The PDK used here is IHP SG13G2 with a modified .lib file: the timing, capacitance and power values were changed, while the .lef, .gds and wire RC files are unchanged. All results below are for the modified .lib, and differ from what the original PDK gives.

<file path="src/rtl/addsub_pipe.sv">
// Pipelined carry-lookahead add/subtract unit with ARM NZCV flags.
// One BLOCK-bit slice resolves per stage; the carry is registered between slices.
module addsub_pipe #(
  parameter int WIDTH = 32,
  parameter int BLOCK = 8
) (
  input  logic             clk,
  input  logic             rst_n,
  input  logic             in_valid,
  output logic             in_ready,
  input  logic [1:0]       op,
  input  logic [WIDTH-1:0] a,
  input  logic [WIDTH-1:0] b,
  input  logic             c_in,
  output logic             out_valid,
  input  logic             out_ready,
  output logic [WIDTH-1:0] result,
  output logic             flag_n,
  output logic             flag_z,
  output logic             flag_c,
  output logic             flag_v
);

  localparam int NBLK = WIDTH / BLOCK;
  localparam int TOP  = WIDTH - BLOCK;

  // Carries written as the generate/propagate recurrence; synthesis flattens it into lookahead logic.
  function automatic logic [BLOCK:0] cla_slice(input logic [BLOCK-1:0] x,
                                               input logic [BLOCK-1:0] y,
                                               input logic             ci);
    logic [BLOCK-1:0] g;
    logic [BLOCK-1:0] p;
    logic [BLOCK:0]   c;
    g    = x & y;
    p    = x ^ y;
    c    = '0;
    c[0] = ci;
    for (int i = 0; i < BLOCK; i++) begin
      c[i+1] = g[i] | (p[i] & c[i]);
    end
    return {c[BLOCK], p ^ c[BLOCK-1:0]};
  endfunction

  logic             advance;
  logic [WIDTH-1:0] b_eff;
  logic             cin;

  assign advance  = !out_valid || out_ready;
  assign in_ready = advance;
  assign b_eff    = op[1] ? ~b : b;
  assign cin      = op[0] ? c_in : op[1];

  logic             lst_vld;
  logic             lst_c;
  logic [BLOCK-1:0] lst_a;
  logic [BLOCK-1:0] lst_b;
  logic [WIDTH-1:0] lst_sum;

  if (NBLK > 1) begin : g_mid
    localparam int NM = NBLK - 1;

    logic [NM-1:0]    vld_q;
    logic [NM-1:0]    vld_d;
    logic [NM-1:0]    c_q;
    logic [NM-1:0]    c_d;
    logic [WIDTH-1:0] a_q   [NM];
    logic [WIDTH-1:0] a_d   [NM];
    logic [WIDTH-1:0] b_q   [NM];
    logic [WIDTH-1:0] b_d   [NM];
    logic [WIDTH-1:0] sum_q [NM];
    logic [WIDTH-1:0] sum_d [NM];

    // Stage k: resolve slice k, forward the carry and the still-unprocessed operand bits.
    always_comb begin
      logic [WIDTH-1:0] sa;
      logic [WIDTH-1:0] sb;
      logic [WIDTH-1:0] ss;
      logic             sc;
      logic             sv;
      logic [BLOCK:0]   r;
      sa    = '0;
      sb    = '0;
      ss    = '0;
      sc    = 1'b0;
      sv    = 1'b0;
      r     = '0;
      vld_d = '0;
      c_d   = '0;
      for (int k = 0; k < NM; k++) begin
        a_d[k]   = '0;
        b_d[k]   = '0;
        sum_d[k] = '0;
      end
      for (int k = 0; k < NM; k++) begin
        if (k == 0) begin
          sa = a;
          sb = b_eff;
          ss = '0;
          sc = cin;
          sv = in_valid;
        end else begin
          sa = a_q[k-1];
          sb = b_q[k-1];
          ss = sum_q[k-1];
          sc = c_q[k-1];
          sv = vld_q[k-1];
        end
        r = cla_slice(sa[k*BLOCK +: BLOCK], sb[k*BLOCK +: BLOCK], sc);
        ss[k*BLOCK +: BLOCK] = r[BLOCK-1:0];
        a_d[k]   = sa;
        b_d[k]   = sb;
        sum_d[k] = ss;
        c_d[k]   = r[BLOCK];
        vld_d[k] = sv;
      end
    end

    always_ff @(posedge clk or negedge rst_n) begin
      if (!rst_n) begin
        vld_q <= '0;
      end else if (advance) begin
        vld_q <= vld_d;
      end
    end

    always_ff @(posedge clk) begin
      if (advance) begin
        a_q   <= a_d;
        b_q   <= b_d;
        sum_q <= sum_d;
        c_q   <= c_d;
      end
    end

    assign lst_vld = vld_q[NM-1];
    assign lst_c   = c_q[NM-1];
    assign lst_a   = a_q[NM-1][TOP +: BLOCK];
    assign lst_b   = b_q[NM-1][TOP +: BLOCK];
    assign lst_sum = sum_q[NM-1];
  end else begin : g_one
    assign lst_vld = in_valid;
    assign lst_c   = cin;
    assign lst_a   = a[TOP +: BLOCK];
    assign lst_b   = b_eff[TOP +: BLOCK];
    assign lst_sum = '0;
  end

  // Final stage: top slice plus flags into the output register.
  logic [BLOCK:0]   top_r;
  logic [WIDTH-1:0] result_d;
  logic [3:0]       nzcv_d;
  logic [WIDTH-1:0] result_q;
  logic [3:0]       nzcv_q;
  logic             out_valid_q;

  always_comb begin
    top_r    = cla_slice(lst_a, lst_b, lst_c);
    result_d = lst_sum;
    result_d[TOP +: BLOCK] = top_r[BLOCK-1:0];
    nzcv_d[3] = result_d[WIDTH-1];
    nzcv_d[2] = ~|result_d;
    nzcv_d[1] = top_r[BLOCK];
    nzcv_d[0] = (lst_a[BLOCK-1] == lst_b[BLOCK-1]) && (result_d[WIDTH-1] != lst_a[BLOCK-1]);
  end

  always_ff @(posedge clk or negedge rst_n) begin
    if (!rst_n) begin
      out_valid_q <= 1'b0;
      result_q    <= '0;
      nzcv_q      <= '0;
    end else if (advance) begin
      out_valid_q <= lst_vld;
      if (lst_vld) begin
        result_q <= result_d;
        nzcv_q   <= nzcv_d;
      end
    end
  end

  assign out_valid = out_valid_q;
  assign result    = result_q;
  assign flag_n    = nzcv_q[3];
  assign flag_z    = nzcv_q[2];
  assign flag_c    = nzcv_q[1];
  assign flag_v    = nzcv_q[0];

endmodule
</file>
<file path="config.mk">
export PLATFORM = ihp-sg13g2
export DESIGN_NAME = addsub_pipe
export DESIGN_NICKNAME = d
export VERILOG_FILES = /design/src/rtl/addsub_pipe.sv
export SDC_FILE = /design/constraint.sdc
export NUM_CORES = 1
export LEC_CHECK = 0
export BUFFER_PORTS_ARGS = -buffer_cell sg13g2_buf_2
export CORE_MARGIN = 25
export CORE_UTILIZATION = 58
export DETAILED_ROUTE_END_ITERATION = 10
export GPL_TIMING_DRIVEN = 0
export LIB_FILES = /design/modified/sg13g2_stdcell_typ_1p20V_25C.lib
export PLACE_DENSITY = 0.82
export SLEW_MARGIN = 20
export SYNTH_ARGS = -nofsm -noshare
export SYNTH_HDL_FRONTEND = slang
export SYNTH_SLANG_ARGS = --single-unit
</file>
<file path="constraint.sdc">
create_clock -name clk -period 1.5 [get_ports clk]
set_input_delay 0.15 -clock clk [delete_from_list [all_inputs] [get_ports clk]]
set_output_delay 0.15 -clock clk [all_outputs]
set_load 0.01 [all_outputs]
</file>
<file path="ihp-sg13g2_excerpts/config.mk">
# Excerpt of ihp-sg13g2/config.mk
# The design's config.mk overrides what is set with ?=.
export DONT_USE_CELLS += \
sg13g2_lgcp_1 \
sg13g2_sighold \
sg13g2_slgcp_1 \
sg13g2_dfrbp_2
export IO_PLACER_V ?= Metal2
export IO_PLACER_H ?= Metal3
export MIN_ROUTING_LAYER    ?= Metal2
export MAX_ROUTING_LAYER    ?= Metal5
</file>
<file path="ihp-sg13g2_excerpts/tech.lef">
# Excerpt of ihp-sg13g2/lef/sg13g2_tech.lef
LAYER Metal2
  TYPE ROUTING ;
  DIRECTION VERTICAL ;
  PITCH 0.48 ;
  WIDTH 0.20 ;
END Metal2
LAYER Metal3
  TYPE ROUTING ;
  DIRECTION HORIZONTAL ;
  PITCH 0.42 ;
  WIDTH 0.20 ;
END Metal3
LAYER Metal4
  TYPE ROUTING ;
  DIRECTION VERTICAL ;
  PITCH 0.48 ;
  WIDTH 0.20 ;
END Metal4
LAYER Metal5
  TYPE ROUTING ;
  DIRECTION HORIZONTAL ;
  PITCH 0.42 ;
  WIDTH 0.20 ;
END Metal5
# Excerpt of ihp-sg13g2/lef/sg13g2_stdcell.lef
SITE CoreSite
  CLASS CORE ;
  SIZE 0.48 BY 3.78 ;
END CoreSite
</file>
<file path="ihp-sg13g2_excerpts/setRC.tcl">
# Excerpt of ihp-sg13g2/setRC.tcl
# Resistance in kohm and capacitance in pF, per um of wire. Final timing uses extracted values instead.
set_layer_rc -layer Metal2 -resistance 2.53519E-03 -capacitance 1.69121E-04
set_layer_rc -layer Metal3 -resistance 1.54329E-03 -capacitance 1.82832E-04
set_layer_rc -layer Metal4 -resistance 6.31424E-04 -capacitance 1.66454E-04
set_layer_rc -layer Metal5 -resistance 6.84051E-04 -capacitance 8.57431E-05
set_wire_rc -signal -resistance 2.07259E-03 -capacitance 1.73072E-04
set_wire_rc -clock -resistance 2.48603E-03 -capacitance 1.44812E-04
</file>
<file path="ihp-sg13g2_excerpts/modified/cells.lib">
/* Modified .lib (not the original IHP SG13G2 values) */
/* Excerpt of the modified library that the flow read. Cells: for some kinds of gate, the type with
   the most instances after synthesis of the first run. Some cells of the worst setup path after
   synthesis of the first run are included. Delay tables are given for some arcs of that path, cut
   to the rows and columns near its slews and loads. Where several tables fit an arc's edges, the
   slowest sets its delay; tables that set no delay on this path are left out. The other tables are
   samples, cut to their first index points. Everything else is left out. */
/* /design/modified/sg13g2_stdcell_typ_1p20V_25C.lib (modified) */
library (sg13g2_stdcell_typ_1p20V_25C) {
  delay_model : table_lookup;
  capacitive_load_unit (1,pf);
  leakage_power_unit : "1pW";
  time_unit : "1ns";
  voltage_unit : "1V";
  nom_voltage : 1.2;
  power_lut_template (POWER_7x7ds1) {
    variable_1 : input_transition_time;
    variable_2 : total_output_net_capacitance;
  }
  lu_table_template (TIMING_DELAY_7x7ds1) {
    variable_1 : input_net_transition;
    variable_2 : total_output_net_capacitance;
  }
  power_lut_template (passive_POWER_7x1ds1) {
    variable_1 : input_transition_time;
  }
  cell (sg13g2_a21oi_1) {
    area : 9.072;
    cell_leakage_power : 307.943;
    pin (Y) {
      direction : "output";
      function : "!((A1*A2)+B1)";
      max_capacitance : 0.3;
    }
    pin (A1) {
      direction : "input";
      capacitance : 0.00400851;
    }
    pin (A2) {
      direction : "input";
      capacitance : 0.00405582;
    }
    pin (B1) {
      direction : "input";
      capacitance : 0.00382813;
    }
  }
  cell (sg13g2_a221oi_1) {
    area : 14.5152;
    pin (Y) {
      direction : "output";
      function : "!((A1*A2)+(B1*B2)+C1)";
      max_capacitance : 0.3;
      timing () {
        related_pin : "B2";
        timing_sense : negative_unate;
        timing_type : combinational;
        when : "(A1 * !A2 * B1 * !C1)";
        cell_rise (TIMING_DELAY_7x7ds1) {
          index_1 ("0.0186, 0.0966");
          index_2 ("0.001, 0.0234");
          values ( \
            "0.0719151, 0.205623", \
            "0.0912989, 0.226185" \
          );
        }
      }
    }
    pin (A1) {
      direction : "input";
      capacitance : 0.00394551;
    }
    pin (A2) {
      direction : "input";
      capacitance : 0.00399329;
    }
    pin (B1) {
      direction : "input";
      capacitance : 0.00388962;
    }
    pin (B2) {
      direction : "input";
      capacitance : 0.00401738;
    }
    pin (C1) {
      direction : "input";
      capacitance : 0.00379835;
    }
  }
  cell (sg13g2_and2_1) {
    area : 9.072;
    cell_leakage_power : 330.264;
    pin (X) {
      direction : "output";
      function : "(A*B)";
      max_capacitance : 0.3;
    }
    pin (A) {
      direction : "input";
      capacitance : 0.00320363;
    }
    pin (B) {
      direction : "input";
      capacitance : 0.00319551;
    }
  }
  cell (sg13g2_and3_1) {
    area : 12.7008;
    pin (X) {
      direction : "output";
      function : "(A*B*C)";
      max_capacitance : 0.3;
      timing () {
        related_pin : "A";
        timing_sense : positive_unate;
        timing_type : combinational;
        cell_fall (TIMING_DELAY_7x7ds1) {
          index_1 ("0.0186, 0.0966, 0.174");
          index_2 ("0.001, 0.0234");
          values ( \
            "0.0380086, 0.0739368", \
            "0.0598792, 0.0967346", \
            "0.0739003, 0.111804" \
          );
        }
      }
    }
    pin (A) {
      direction : "input";
      capacitance : 0.00319501;
    }
    pin (B) {
      direction : "input";
      capacitance : 0.00316816;
    }
    pin (C) {
      direction : "input";
      capacitance : 0.00317832;
    }
  }
  cell (sg13g2_buf_1) {
    area : 7.2576;
    cell_leakage_power : 244.904;
    pin (X) {
      direction : "output";
      function : "A";
      max_capacitance : 0.3;
    }
    pin (A) {
      direction : "input";
      capacitance : 0.00251236;
    }
  }
  cell (sg13g2_buf_4) {
    area : 14.5152;
    pin (X) {
      direction : "output";
      function : "A";
      max_capacitance : 1.2;
      timing () {
        related_pin : "A";
        timing_sense : positive_unate;
        timing_type : combinational;
        cell_rise (TIMING_DELAY_7x7ds1) {
          index_1 ("0.0186, 0.0966, 0.174");
          index_2 ("0.001, 0.0936, 0.156");
          values ( \
            "0.0510211, 0.10546, 0.137156", \
            "0.0810446, 0.136335, 0.167866", \
            "0.10229, 0.15936, 0.19077" \
          );
        }
      }
    }
    pin (A) {
      direction : "input";
      capacitance : 0.00410939;
    }
  }
  cell (sg13g2_dfrbpq_1) {
    area : 48.9888;
    cell_leakage_power : 872.982;
    pin (Q) {
      direction : "output";
      function : "IQ";
      max_capacitance : 0.3;
      timing () {
        related_pin : "CLK";
        timing_sense : non_unate;
        timing_type : rising_edge;
        cell_rise (TIMING_DELAY_7x7ds1) {
          index_1 ("0.0186, 0.0966");
          index_2 ("0.001, 0.0234");
          values ( \
            "0.156312, 0.221556", \
            "0.193883, 0.259702" \
          );
        }
      }
    }
    pin (CLK) {
      direction : "input";
      capacitance : 0.00276968;
      internal_power () {
        rise_power (passive_POWER_7x1ds1) {
          index_1 ("0.0186, 0.0966");
          values ( \
            "0.0164597, 0.0158841" \
          );
        }
      }
    }
    pin (D) {
      direction : "input";
      capacitance : 0.00141962;
    }
    pin (RESET_B) {
      direction : "input";
      capacitance : 0.00508666;
    }
    ff (IQ,IQN) {
      clear : "RESET_B'";
      clocked_on : "CLK";
      next_state : "D";
    }
  }
  cell (sg13g2_inv_1) {
    area : 5.4432;
    cell_leakage_power : 179.559;
    pin (Y) {
      direction : "output";
      function : "!(A)";
      max_capacitance : 0.3;
      timing () {
        related_pin : "A";
        timing_sense : negative_unate;
        timing_type : combinational;
        cell_rise (TIMING_DELAY_7x7ds1) {
          index_1 ("0.0186, 0.0966, 0.174");
          index_2 ("0.001, 0.0234, 0.039");
          values ( \
            "0.0185082, 0.0764072, 0.115323", \
            "0.0358501, 0.114641, 0.155108", \
            "0.0445134, 0.144927, 0.190113" \
          );
        }
      }
    }
    pin (A) {
      direction : "input";
      capacitance : 0.00364166;
    }
  }
  cell (sg13g2_mux2_1) {
    area : 18.144;
    cell_leakage_power : 551.799;
    pin (X) {
      direction : "output";
      function : "(!S*A0)+(S*A1)";
      max_capacitance : 0.3;
      timing () {
        related_pin : "S";
        timing_sense : negative_unate;
        timing_type : combinational;
        when : "(A0 * !A1)";
        cell_fall (TIMING_DELAY_7x7ds1) {
          index_1 ("0.0186, 0.0966");
          index_2 ("0.001, 0.0234");
          values ( \
            "0.110886, 0.163747", \
            "0.137594, 0.190398" \
          );
        }
      }
      internal_power () {
        related_pin : "S";
        rise_power (POWER_7x7ds1) {
          index_1 ("0.0186, 0.0966, 0.174");
          index_2 ("0.001, 0.0234");
          values ( \
            "0.0137059, 0.0142806", \
            "0.013568, 0.0141136", \
            "0.0135209, 0.0139595" \
          );
        }
      }
    }
    pin (A0) {
      direction : "input";
      capacitance : 0.00289177;
    }
    pin (A1) {
      direction : "input";
      capacitance : 0.00299999;
    }
    pin (S) {
      direction : "input";
      capacitance : 0.00525232;
    }
  }
  cell (sg13g2_nand2_1) {
    area : 7.2576;
    cell_leakage_power : 147.055;
    pin (Y) {
      direction : "output";
      function : "!(A*B)";
      max_capacitance : 0.3;
    }
    pin (A) {
      direction : "input";
      capacitance : 0.00317452;
    }
    pin (B) {
      direction : "input";
      capacitance : 0.00327593;
    }
  }
  cell (sg13g2_nand2b_1) {
    area : 9.072;
    pin (Y) {
      direction : "output";
      function : "!(!A_N*B)";
      max_capacitance : 0.3;
      timing () {
        related_pin : "A_N";
        timing_sense : positive_unate;
        timing_type : combinational;
        cell_fall (TIMING_DELAY_7x7ds1) {
          index_1 ("0.0186, 0.0966, 0.174");
          index_2 ("0.001, 0.0234");
          values ( \
            "0.0350842, 0.0888642", \
            "0.0531205, 0.107233", \
            "0.0643104, 0.118589" \
          );
        }
      }
    }
    pin (A_N) {
      direction : "input";
      capacitance : 0.0024664;
    }
    pin (B) {
      direction : "input";
      capacitance : 0.00332791;
    }
  }
  cell (sg13g2_nor2_1) {
    area : 7.2576;
    cell_leakage_power : 166.676;
    pin (Y) {
      direction : "output";
      function : "!(A+B)";
      max_capacitance : 0.3;
    }
    pin (A) {
      direction : "input";
      capacitance : 0.00319271;
    }
    pin (B) {
      direction : "input";
      capacitance : 0.00306501;
    }
  }
  cell (sg13g2_nor4_2) {
    area : 21.7728;
    pin (Y) {
      direction : "output";
      function : "!(A+B+C+D)";
      max_capacitance : 0.6;
      timing () {
        related_pin : "C";
        timing_sense : negative_unate;
        timing_type : combinational;
        cell_rise (TIMING_DELAY_7x7ds1) {
          index_1 ("0.0186, 0.0966");
          index_2 ("0.001, 0.0468");
          values ( \
            "0.0860002, 0.344516", \
            "0.108255, 0.369071" \
          );
        }
      }
    }
    pin (A) {
      direction : "input";
      capacitance : 0.00604682;
    }
    pin (B) {
      direction : "input";
      capacitance : 0.00600302;
    }
    pin (C) {
      direction : "input";
      capacitance : 0.00595566;
    }
    pin (D) {
      direction : "input";
      capacitance : 0.00581067;
    }
  }
  cell (sg13g2_o21ai_1) {
    area : 9.072;
    cell_leakage_power : 364.723;
    pin (Y) {
      direction : "output";
      function : "!((A1+A2)*B1)";
      max_capacitance : 0.3;
      timing () {
        related_pin : "A2";
        timing_sense : negative_unate;
        timing_type : combinational;
        cell_fall (TIMING_DELAY_7x7ds1) {
          index_1 ("0.0186, 0.0966");
          index_2 ("0.001, 0.0234, 0.039");
          values ( \
            "0.0275257, 0.0935711, 0.138502", \
            "0.0437959, 0.118119, 0.16363" \
          );
        }
      }
    }
    pin (A1) {
      direction : "input";
      capacitance : 0.00364127;
    }
    pin (A2) {
      direction : "input";
      capacitance : 0.00360785;
    }
    pin (B1) {
      direction : "input";
      capacitance : 0.0034664;
    }
  }
  cell (sg13g2_or2_1) {
    area : 9.072;
    cell_leakage_power : 173.491;
    pin (X) {
      direction : "output";
      function : "(A+B)";
      max_capacitance : 0.3;
    }
    pin (A) {
      direction : "input";
      capacitance : 0.00328344;
    }
    pin (B) {
      direction : "input";
      capacitance : 0.00305517;
    }
  }
  cell (sg13g2_or3_2) {
    area : 14.5152;
    pin (X) {
      direction : "output";
      function : "(A+B+C)";
      max_capacitance : 0.6;
      timing () {
        related_pin : "A";
        timing_sense : positive_unate;
        timing_type : combinational;
        cell_rise (TIMING_DELAY_7x7ds1) {
          index_1 ("0.0966, 0.174");
          index_2 ("0.001, 0.0468");
          values ( \
            "0.108785, 0.1772", \
            "0.13764, 0.207921" \
          );
        }
      }
    }
    pin (A) {
      direction : "input";
      capacitance : 0.00343897;
    }
    pin (B) {
      direction : "input";
      capacitance : 0.00335365;
    }
    pin (C) {
      direction : "input";
      capacitance : 0.00318762;
    }
  }
  cell (sg13g2_tiehi) {
    area : 7.2576;
    cell_leakage_power : 103.938;
    pin (L_HI) {
      direction : "output";
      function : "1";
    }
  }
  cell (sg13g2_xnor2_1) {
    area : 14.5152;
    cell_leakage_power : 553.138;
    pin (Y) {
      direction : "output";
      function : "!(A^B)";
      max_capacitance : 0.3;
      timing () {
        related_pin : "A";
        timing_sense : non_unate;
        timing_type : combinational;
        cell_rise (TIMING_DELAY_7x7ds1) {
          index_1 ("0.0186, 0.0966");
          index_2 ("0.001, 0.0234, 0.039");
          values ( \
            "0.0451488, 0.154724, 0.229368", \
            "0.0680084, 0.181424, 0.25637" \
          );
        }
      }
      internal_power () {
        related_pin : "B";
        rise_power (POWER_7x7ds1) {
          index_1 ("0.0186, 0.0966");
          index_2 ("0.001, 0.0234, 0.039");
          values ( \
            "0.00723874, 0.00720866, 0.00704443", \
            "0.0069319, 0.00707536, 0.0070405" \
          );
        }
      }
    }
    pin (A) {
      direction : "input";
      capacitance : 0.00832025;
    }
    pin (B) {
      direction : "input";
      capacitance : 0.0075307;
    }
  }
}
</file>
The following results are with the modified .lib, not the original.
; ---- Cells and area after synthesis of the first run, for the excerpt's cell types
[synth_cell_usage]
columns = cell, n, area_um2
row1 = dfrbpq_1, 186, 9111.9
row2 = mux2_1, 114, 2068.4
row3 = nand2_1, 106, 769.3
row4 = o21ai_1, 95, 861.8
row5 = xnor2_1, 73, 1059.6
row6 = buf_1, 40, 290.3
row7 = a21oi_1, 32, 290.3
row8 = nor2_1, 28, 203.2
row9 = inv_1, 27, 147.0
row10 = a221oi_1, 9, 130.6
row11 = nand2b_1, 9, 81.6
row12 = and2_1, 5, 45.4
row13 = or2_1, 5, 45.4
row14 = and3_1, 4, 50.8
row15 = buf_4, 3, 43.5
row16 = nor4_2, 2, 43.5
row17 = or3_2, 1, 14.5
row18 = tiehi, 1, 7.3
row19 = types not in the excerpt (16), 86, 1059.4
row20 = total, 826, 16323.9

; ---- Cell delays on the worst setup path before layout of the first run
; Ideal clock, no wire load.
[synth_path_start]
path_kind = input to register
port_arrival_ns = 0.1500
[synth_arcs]
columns = cell, arc, edge_in_out, input_slew_ns, fanout, load_cap_pF, cell_delay_ns, t_out_ns
row1 = buf_4, A->X, fall->fall, 0.0000, 10, 0.0410, 0.0584, 0.2084
row2 = nand2b_1, A_N->Y, fall->fall, 0.0324, 3, 0.0100, 0.0600, 0.2684
row3 = a21o_1, B1->X, fall->fall, 0.0401, 1, 0.0039, 0.0721, 0.3404
row4 = a221oi_1, B2->Y, fall->rise, 0.0204, 3, 0.0106, 0.1294, 0.4699
row5 = or3_2, A->X, rise->rise, 0.1337, 3, 0.0159, 0.1451, 0.6150
row6 = a22oi_1, A1->Y, rise->fall, 0.0465, 3, 0.0099, 0.0638, 0.6788
row7 = and3_1, A->X, fall->fall, 0.0575, 1, 0.0094, 0.0625, 0.7413
row8 = buf_8, A->X, fall->fall, 0.0258, 5, 0.0235, 0.0536, 0.7948
row9 = a221oi_1, A2->Y, fall->rise, 0.0177, 1, 0.0043, 0.0989, 0.8937
row10 = buf_4, A->X, rise->rise, 0.0824, 9, 0.0425, 0.1003, 0.9940
row11 = mux2_1, S->X, rise->fall, 0.0434, 1, 0.0059, 0.1310, 1.1250
row12 = nor4_2, C->Y, fall->rise, 0.0349, 1, 0.0038, 0.1065, 1.2315
row13 = o21ai_1, A2->Y, rise->fall, 0.0903, 1, 0.0014, 0.0439, 1.2754
[synth_path_end]
arrival_ns = 1.2754
required_time_ns = 1.3796
slack_ns = 0.1042

The following results are with the modified .lib, not the original.
==> metrics.txt, run 1 <==
router iterations before antenna repair=4; Hold Crit Class=primary input to flop; crit-path max FO=4; via-per-instance ratio=5.56; internal power=between 20 and 25 mW; Area growth syn-to-layout=24.6%; Synth area leader=dfrbpq_1; top cell type's share of synthesized area=roughly 56%; XOR/XNOR Fraction of Synth Area=8.45%; ports placed on the boundary=109; Worst VDD drop=15.5 mV; Crit path required time=1640 ps; core area=0.0272 mm2; Layout Skew=4.46 ps; Clock Latency Late Sink=260 ps; row count=43; Die ar.=0.0474 mm2; tap cells=0; DRT Wirelength=30800 um; Hold WS=around 43 ps; Final min period=between 1000 and 1500 ps; Clock Tree Buf Depth=3; GRT Util Overall=8.58%; Nets=1252; clk root buf=buf_8; Seq/Total Area, Yosys=55.8%; largest net degree at the start of global routing=17; post-route ant nets=0; Psw=5.55 mW; outcome=complete, but fails checks; sw frac=20.6%; Peak Freq=707 MHz; Clock Power Share=between 10% and 20%; initial antenna violation count=0; Leakage=between 1000 and 1500 nW; Worst Setup End Kind=flop; Final setup viols=0; Sequential Power Share=57.7%; failing checks=fanout limit; residual DRC count=0; Die Width=218 um; vias in the first global route=slightly below 7000; Hold Path Depth=2; dpl cells=1115; grt Metal4 use=0.441%; Setup CP Type=flop to flop; fin. max-slew vios=0; Clock transition at path regs=20 ps; Metal2 GRT Util=around a fifth; routability cong.=0.534; Synth Register Bits=around 190; Compound-Gate Fraction of Synth Area=under 10%; CTS tree=built; H-Tree Depth=5; 1st-iter DRT viols=258; fin cells=1185; Hold Path End=g_mid.a_d[58]; CP arrival=1550 ps; DR WL/cell=26.0 um; largest family of logic cells by synthesized area=multiplexers; Tcrit/Tclk final=94.3%; Primary FF master, synth=dfrbpq_1; Reg2Reg Capture Point=result[31]; Die Ht=between 200 and 250 um; maxcap violations=0; Hold Crit Start=a[26]; GR Util Metal3=between 10% and 20%; ANT cells=0; mux contribution to synthesized area=between 10% and 20%; Avg Cell Area, Syn=19.8 um2; DPL Wire Length=about 24000 um; max-fanout violation count=1; Layout Utilization=74.9%; simple-gate share of the synthesized area=around a tenth; final hold violation count=0; clk sinks=between 150 and 200; Tightest Pin Transition=301 ps; total grt overflow=0; RSZ-0062 raised after global routing=true; initial core utilization=60.1%; share of layout cells above drive strength 1=15.2%; Syn Std Cell Area=0.0163 mm2; Cells after Synth=826; path depth of the worst reg2reg path=11; Num CTS Buffers=49; combinational fraction of design power=roughly a quarter; Reg2Reg Launch Point=g_mid.c_q[2]; Rel. slew slack=88.0%; Reg2Reg Setup Slack=approximately 85 ps; Area contributors post-synth=dfrbpq_1 (56%), mux2_1 (13%), xnor2_1 (6.5%); Synth Warn #=1; most used routing layer=Metal2; Distinct cells, synth=34; P per Cell Area=1320 mW/mm2; via count=6585; PortBufs=102; first-pass GRT wire length=~46000 um; Startpoint Class=flop
power groups by stage:
stage          Combinational (mW)  Sequential, mW  Clock, mW
2_1_floorplan                4.63            15.3          0
3_3_place_gp                 5.88            15.5          0
3_5_place_dp                 6.19            15.6          0
4_1_cts                      6.28            15.5       5.09
5_1_grt                      6.91            15.7       5.29
6_report                     6.35            15.5       5.04
what timing repair did:
| item | in CTS | in global routing |
|---|---|---|
| gates resized for setup | 5 | 5 |
| endpoints found under the hold margin | 3 | 0 |
| setup buffers | 1 | 10 |
| setup endpoints to repair | 21 | 26 |
| pin swaps | 1 | 11 |
| hold buffers | 3 | 0 |
cell type report:
| cell class | instances | area [um2] |
|---|---|---|
| multi-input cells | 563 | 6640 |
| tie cells | 147 | 1070 |
| plain buffers | 48 | 430 |
| repair buffers | 158 | 1370 |
| fillers | 1122 | 6820 |
| clock buffers | 55 | 1560 |
| inverters | 28 | 154 |
| flip-flops and latches | 186 | 9120 |
Yosys cell counts, types with 14 or more instances:
cell,count
mux2_1,114
xnor2_1,73
buf_1,40
a21oi_1,32
o21ai_1,95
nand2_1,106
xor2_1,22
nor2_1,28
dfrbpq_1,186
nand3_1,14
inv_1,27
how the worst max path moves through the flow:
stage,startpoint,to,slack [ps],cells past startpoint
final,g_mid.c_q[2],result[31],90,11
after global routing,g_mid.c_q[2],nzcv_q[0],-20,11
after CTS,g_mid.c_q[2],result[31],3,11
after detailed placement,op[1],g_mid.sum_d[39],-410,16
after global placement,op[1],g_mid.sum_d[39],-80,13
after floorplan,op[1],g_mid.sum_d[39],100,13
metrics by stage:
stage | worst slack, ps | area, um2 | setup TNS [ps] | total power, mW
6_report | 85.1 | 20300 | 0 | 26.9
5_1_grt | -18.2 | 20300 | -42.7 | 27.9
4_1_cts | 3.14 | 20200 | 0 | 26.9
3_5_place_dp | -409 | 18600 | -4500 | 21.8
2_1_floorplan | 104 | 17400 | 0 | 19.9
3_3_place_gp | -77.8 | 18300 | -110 | 21.4
registers in the layout, indices dropped and copies added, names as in the netlist:
name,cells
g_mid.c_q,3
g_mid.$12.sa,16
g_mid.vld_q,3
g_mid.b_q,8
g_mid.$12.sb,16
out_valid,1
g_mid.a_d,24
g_mid.sum_d,8
g_mid.a_q,8
g_mid.$12.ss,16
result,32
g_mid.b_d,24
lst_sum,24
nzcv_q,3
cells by family (layout without fill, tap and decap cells):
logic type,count (synthesis),after routing
compound gates,147,147
xor+xnor,95,95
buf+inv,76,289
flops,186,186
mux,115,115
other cells,1,147
simple gates,206,206
cells in the final DEF (no fill, tap or decap), types with 14 or more instances in the layout:
cell type,count
buf_2,118
o21ai_1,95
buf_8,34
a21oi_1,32
tiehi,147
nor2_1,28
buf_16,17
dfrbpq_1,184
xor2_1,22
mux2_1,114
nand2_1,106
inv_1,27
xnor2_1,73
buf_1,86
nand3_1,14
layer usage:
layer	part of all wire, %	wire (um)	vias to the layer above
Metal1	-	-	3542
Metal2	51	15800	2912
Metal3	46	14100	131
Metal4	3.1	949	0
Metal5	0	0	-
critical path: stages, from the launching register on:
cell      delay [ps]
dfrbpq_2         200
o21ai_1          110
a21o_1           120
nand3_1           70
a221oi_1         150
a221oi_1          50
or4_1            190
buf_2             80
o21ai_1          130
nand2_1           70
xnor2_1           80
o21ai_1           50
(Power assumes the default switching activity.)
==> run 2: changes to the inputs <==
Settings changed: ABC_AREA from default to 1.
The following results are with the modified .lib, not the original.
==> metrics.txt, run 2 <==
Peak Freq=729 MHz (+3.1%); P per Cell Area=1300 mW/mm2 (-1.6%); share of layout cells above drive strength 1=16.3% (+1.1 points); wire length on Metal3=11800 um (-16%); tap cells=0 (unchanged); commonest non-fill, non-tap cell in the layout=nand2_1; top cell type's share of synthesized area=58.9% (+3.1 points); commonest cells in the netlist=nand2_1 (233), dfrbpq_1 (186), o21ai_1 (140), inv_1 (59), xnor2_1 (49); initial core utilization=59.9% (-0.27 points); max FFs per register=32 (unchanged); Clock Tree Buf Depth=3 (unchanged); post-route ant nets=0 (unchanged); Clock Latency Late Sink=270 ps (about the same); Die ar.=0.0455 mm2 (-4.1%); Critical Path Max Stage Delay=180 ps (-20 ps); failing checks=fanout limit; Synth Register Bits=186 (unchanged); WP buf/inv=7 (+6); most frequent cells in the layout=nand2_1 (233), dfrbpq_1 (186), tiehi (147); Setup CP Type=flop to output pin; maxcap violations=0 (unchanged); RSZ-0062 raised after global routing=false; Hold Path Depth=2 (unchanged); Startpoint Class=flop; Final min period=1370 ps (-42.8 ps); routed length on Metal2=17100 um (+8.4%); router iterations before antenna repair=4 (unchanged); vias in the first global route=6609 (-1.9%); CP max-delay cell=dfrbpq_1; Final Worst Setup Slack=128 ps (+42.8 ps); post-CTS setup buffer count=0 (-1); crit-path max FO=8 (+4); clk sinks=186 (unchanged); initial antenna violation count=0 (unchanged); Worst Setup End Kind=output pin; fin. max-slew vios=0 (unchanged); outcome=complete, but fails checks; Hold WS=42.6 ps (-0.316 ps); Die Width=213 um (-2.1%); Metal4 routed WL=1560 um (+64%); Seq/Total Area, Yosys=58.9% (+3.1 points); Cells after Synth=854 (+3.4%); Leakage=1030 nW (-7.8%); Tightest Pin Transition=260 ps (-40.9 ps); Fillers=1076 (-4.1%); DPL Wire Length=23100 um (-4.0%); critical-path cell list=nand2_1 -> buf_8 -> buf_1 -> buf_4 -> buf_1 -> buf_1 -> buf_2 -> buf_2; DRT Wirelength=30500 um (-1.1%); routability cong.=0.524 (-1.9%); Avg Cell Area, Syn=18.1 um2 (-8.4%); WP depth=8 (-3); Tcrit/Tclk final=91.5% (-2.9 points); Rel. slew slack=89.6% (+1.6 points); GRT Util Overall=9.03% (+0.45 points); H-Tree Depth=5 (unchanged); Worst VDD drop=22.6 mV (+46%); Nets=1291 (+3.1%); Synth Warn #=1 (unchanged); row count=42 (-2.3%); Syn Std Cell Area=0.0155 mm2 (-5.3%); Final TNS setup=0 ps (unchanged); 1st-iter DRT viols=336 (+30%); CTS tree=built; clk root buf=buf_8; core area=0.0258 mm2 (-4.9%); DR WL/cell=24.9 um (-4.3%); ports placed on the boundary=109 (unchanged); Area growth syn-to-layout=27.1%; largest net degree at the start of global routing=17 (unchanged); total grt overflow=0 (unchanged); Clock transition at path regs=20 ps (about the same); max-fanout violation count=1 (unchanged); most common cell in the synthesized netlist=nand2_1; via-per-instance ratio=5.23 (-5.9%); Distinct cells, synth=23 (-32%); Hold Crit Class=primary input to flop; via count=6399 (-2.8%); family with the most delay on the worst path=buffers and inverters; Area contributors post-synth=dfrbpq_1 (59%), nand2_1 (11%), o21ai_1 (8.2%); first-pass GRT wire length=45900 um (-1.2%); Crit path top cell by count=buf_1; final hold violation count=0 (unchanged); Post-Layout Inst Area=0.0196 mm2 (-3.4%); Crit path required time=1350 ps (-290 ps); Setup WS pre-CTS=116 ps (+524 ps); CP arrival=1220 ps (-330 ps); Synth area leader=dfrbpq_1; Final setup viols=0 (unchanged); Die Ht=213 um (-2.1%); path depth of the worst reg2reg path=10 (-1); Num CTS Buffers=49 (unchanged); Layout Skew=12.8 ps (+8.29 ps); PortBufs=107 (+4.9%); ANT cells=0 (unchanged); Primary FF master, synth=dfrbpq_1; residual DRC count=0 (unchanged); dpl cell area=0.0178 mm2 (-4.2%)
==> run 2: cell count changes in the layout (fill, tap and decap cells not counted), sizes merged, moves of 9 or more <==
cell         previous run  this run
nor3                    9         0
mux2                  114        38
nand2                 106       260
buf                   258       248
o21ai                  95       140
inv                    28        62
xor2                   22        34
a221oi                  9         0
a21oi                  32         1
dlygate4sd3             3        16
nor2                   28         4
xnor2                  73        49
==> run 2: through the flow <==
stage / power (mW) / instances / utilization, %
floorplan: 18.7 / 1000 / -
global placement: 20.0 / 1107 / 67.7
CTS: 25.6 / 1222 / 75.9
global route: 26.5 / 1224 / 76.1
detailed placement: 20.4 / 1153 / 69.0
finish: 25.6 / 1224 / 76.1
==> run 2: logic make-up (layout without fill, tap and decap cells) <==
logic type	Yosys count	in the layout	synth area share, %
AND/OR/NAND/NOR	303	303	15.6
flip-flops	186	186	58.9
AO/OA/AOI/OAI	141	141	8.27
buffers and inverters	102	326	4.93
XOR/XNOR	83	83	7.79
multiplexers	38	38	4.46
other	1	147	0.0469
==> run 2: area by class of cell <==
class | instances | area, um2 | area share (%)
Sequential cell | 186 | 9110 | 46.4
Multi-Input combinational cell | 565 | 5580 | 28.4
Buffer | 40 | 415 | 2.11
Clock buffer | 55 | 1560 | 7.93
Inverter | 62 | 347 | 1.76
Tie cell | 147 | 1070 | 5.43
Timing Repair Buffer | 169 | 1570 | 7.98
==> run 2: what timing repair did <==
| action | 4_1_cts | 5_1_grt |
|---|---|---|
| endpoints found under the hold margin | 14 | 2 |
| hold buffers | 14 | 2 |
| gates resized for setup | 0 | 1 |
| endpoints found under the setup margin | 0 | 1 |
==> run 2: final timing paths <==
check | from | to | slack, ps
max | out_valid | in_ready | 130
min | a[10] | g_mid.a_d[42] | 40
max reg2reg | out_valid | g_mid.$12.sa[30] | 220
min reg2reg | g_mid.vld_q[1] | g_mid.vld_q[2] | 240
max in group asynchronous | rst_n | nzcv_q[1] | 1060
min in group asynchronous | rst_n | result[28] | 230
==> run 2: routing by layer <==
metal   vias up  GRT usage, %  part of all wire (%)
Metal5        -             0                  0.12
Metal4        3         0.493                   5.1
Metal3      173          12.8                    39
Metal2     2740          24.1                    56
Metal1     3483             -                     -
==> run 2: where the power goes <==
group          switching [mW]  internal, mW
logic                    2.92          2.30
clock network            1.58          3.49
registers               0.887          14.4
==> run 3: changes to the inputs <==
Settings changed: CORE_UTILIZATION 58 to 59, CTS_BUF_LIST from default to sg13g2_buf_4 sg13g2_buf_8, PLACE_DENSITY 0.82 to 0.84, TNS_END_PERCENT from default to 50.
The following results are with the modified .lib, not the original.
==> metrics.txt, run 3 (synthesized netlist as in run 2, its figures left out) <==
PortBufs=107 (unchanged); CTS tree=built; post-CTS setup buffer count=0 (unchanged); share of layout cells above drive strength 1=16.0% (-0.36 points); DRT Wirelength=29500 um (-3.3%); Clock transition at path regs=20 ps (about the same); Die Width=212 um (-0.65%); Hold Crit Start=a[21]; initial antenna violation count=0 (unchanged); row count=42 (unchanged); sw frac=21.2% (+0.19 points); post_cts resized=0 (unchanged); dpl cell area=0.0178 mm2 (unchanged); Num CTS Buffers=49 (unchanged); crit-path max FO=8 (unchanged); Tcrit/Tclk final=89.9% (-1.6 points); Tightest Pin Transition=245 ps (-15.5 ps); Peak Freq=741 MHz (+1.7%); GRT Util Overall=8.88% (-0.15 points); Worst VDD drop=22.2 mV (-1.8%); most frequent cells in the layout=nand2_1 (233), dfrbpq_1 (186), tiehi (147); Die ar.=0.0449 mm2 (-1.3%); vias in the first global route=6653 (+0.67%); failing checks=fanout limit; ports placed on the boundary=109 (unchanged); Final min period=1350 ps (-23.4 ps); maxcap violations=0 (unchanged); Area growth syn-to-layout=23.0%; routability cong.=0.525 (+0.21%); H-Tree Depth=5 (unchanged); DR WL/cell=24.4 um (-2.0%); router iterations before antenna repair=4 (unchanged); ANT cells=0 (unchanged); final hold violation count=0 (unchanged); Hold Crit Class=primary input to flop; max FFs per register=32 (unchanged); clk sinks=186 (unchanged); CP arrival=1200 ps (-20 ps); Die Ht=212 um (-0.65%); Final setup viols=0 (unchanged); max-fanout violation count=1 (unchanged); Leakage=1040 nW (+1.1%); core area=0.0256 mm2 (-0.88%); Clock Latency Late Sink=210 ps (-60 ps); Setup CP Type=flop to output pin; Psw=5.20 mW (-3.4%); fin. max-slew vios=0 (unchanged); via-per-instance ratio=5.23 (about the same); post-route ant nets=0 (unchanged); Final TNS setup=0 ps (unchanged); Final Worst Setup Slack=151 ps (+23.4 ps); path depth of the worst reg2reg path=10 (unchanged); Clock Tree Buf Depth=3 (unchanged); initial core utilization=60.4% (+0.53 points); total grt overflow=0 (unchanged); Crit path required time=1350 ps (about the same); outcome=complete, but fails checks; combinational fraction of design power=21.0% (+0.6 points); Nets=1275 (-1.2%); first-pass GRT wire length=45600 um (-0.66%); Layout Skew=3.39 ps (-9.36 ps); Fillers=1099 (+2.1%); via count=6316 (-1.3%); Post-Layout Inst Area=0.0190 mm2 (-3.2%); residual DRC count=0 (unchanged); commonest non-fill, non-tap cell in the layout=nand2_1; RSZ-0062 raised after global routing=false; Worst Setup End Kind=output pin; 1st-iter DRT viols=246 (-27%); largest net degree at the start of global routing=17 (unchanged); Startpoint Class=flop; Clock Power Share=16.5% (-3.3 points); internal power=19.3 mW (-4.5%); crit path from=out_valid; Rel. slew slack=90.2% (+0.62 points); Sequential Power Share=62.5% (+2.7 points); Setup WS pre-CTS=95.9 ps (-19.8 ps); hold-fix buffers at CTS=0 (-14); Hold Path Depth=3 (+1); DPL Wire Length=23400 um (+1.2%); tap cells=0 (unchanged); clk root buf=buf_8; P per Cell Area=1290 mW/mm2 (-1.1%); Reg2Reg Launch Point=out_valid
==> run 3: routing by layer <==
layer / track usage, % / part of all wire [%] / vias up / wire length (um)
Metal1: - / - / 3465 / -
Metal2: 23.5 / 57 / 2720 / 16700
Metal3: 13.0 / 40 / 131 / 11700
Metal4: 0.214 / 3.7 / 0 / 1100
Metal5: 0 / 0 / - / 0
==> run 3: cell type report <==
class / count / area, um2 / area share (%)
inverters: 62 / 347 / 1.82
multi-input cells: 565 / 5580 / 29.4
tie cells: 147 / 1070 / 5.61
plain buffers: 40 / 415 / 2.19
clock inverters: 6 / 32.7 / 0.172
clock buffers: 49 / 1160 / 6.08
repair buffers: 153 / 1300 / 6.86
flip-flops and latches: 186 / 9110 / 47.9
==> run 3: per-stage QoR <==
step           utilization, %  power, mW  cells  hold WS [ps]
2_1_floorplan               -       18.7   1000           224
3_3_place_gp             68.3       20.0   1107           244
3_5_place_dp             69.6       20.5   1153           245
4_1_cts                  74.3       24.5   1208          32.9
5_1_grt                  74.3       25.4   1208          25.6
6_report                 74.3       24.5   1208          50.1
==> run 3: power groups by stage <==
stage	Clock, mW	Sequential, mW	Combinational [mW]
after floorplan	0	15.2	3.55
after global placement	0	15.3	4.77
after detailed placement	0	15.3	5.14
after CTS	4.05	15.3	5.18
after global routing	4.26	15.5	5.72
final	4.04	15.3	5.15
==> run 3: final timing paths <==
path,endpoint,slack [ps]
max,in_ready,150
min,g_mid.a_d[53],50
max reg2reg,g_mid.sum_d[33],150
min in group asynchronous,result[3],240
max in group asynchronous,result[11],850
min reg2reg,result[3],250
==> run 3: worst max-delay path, stage by stage (launching register included) <==
cell and delay [ps]:
dfrbpq_1 170, nand2_1 40, buf_8 50, buf_1 130
buf_4 110, buf_1 120, buf_1 100, buf_1 170
buf_2 100
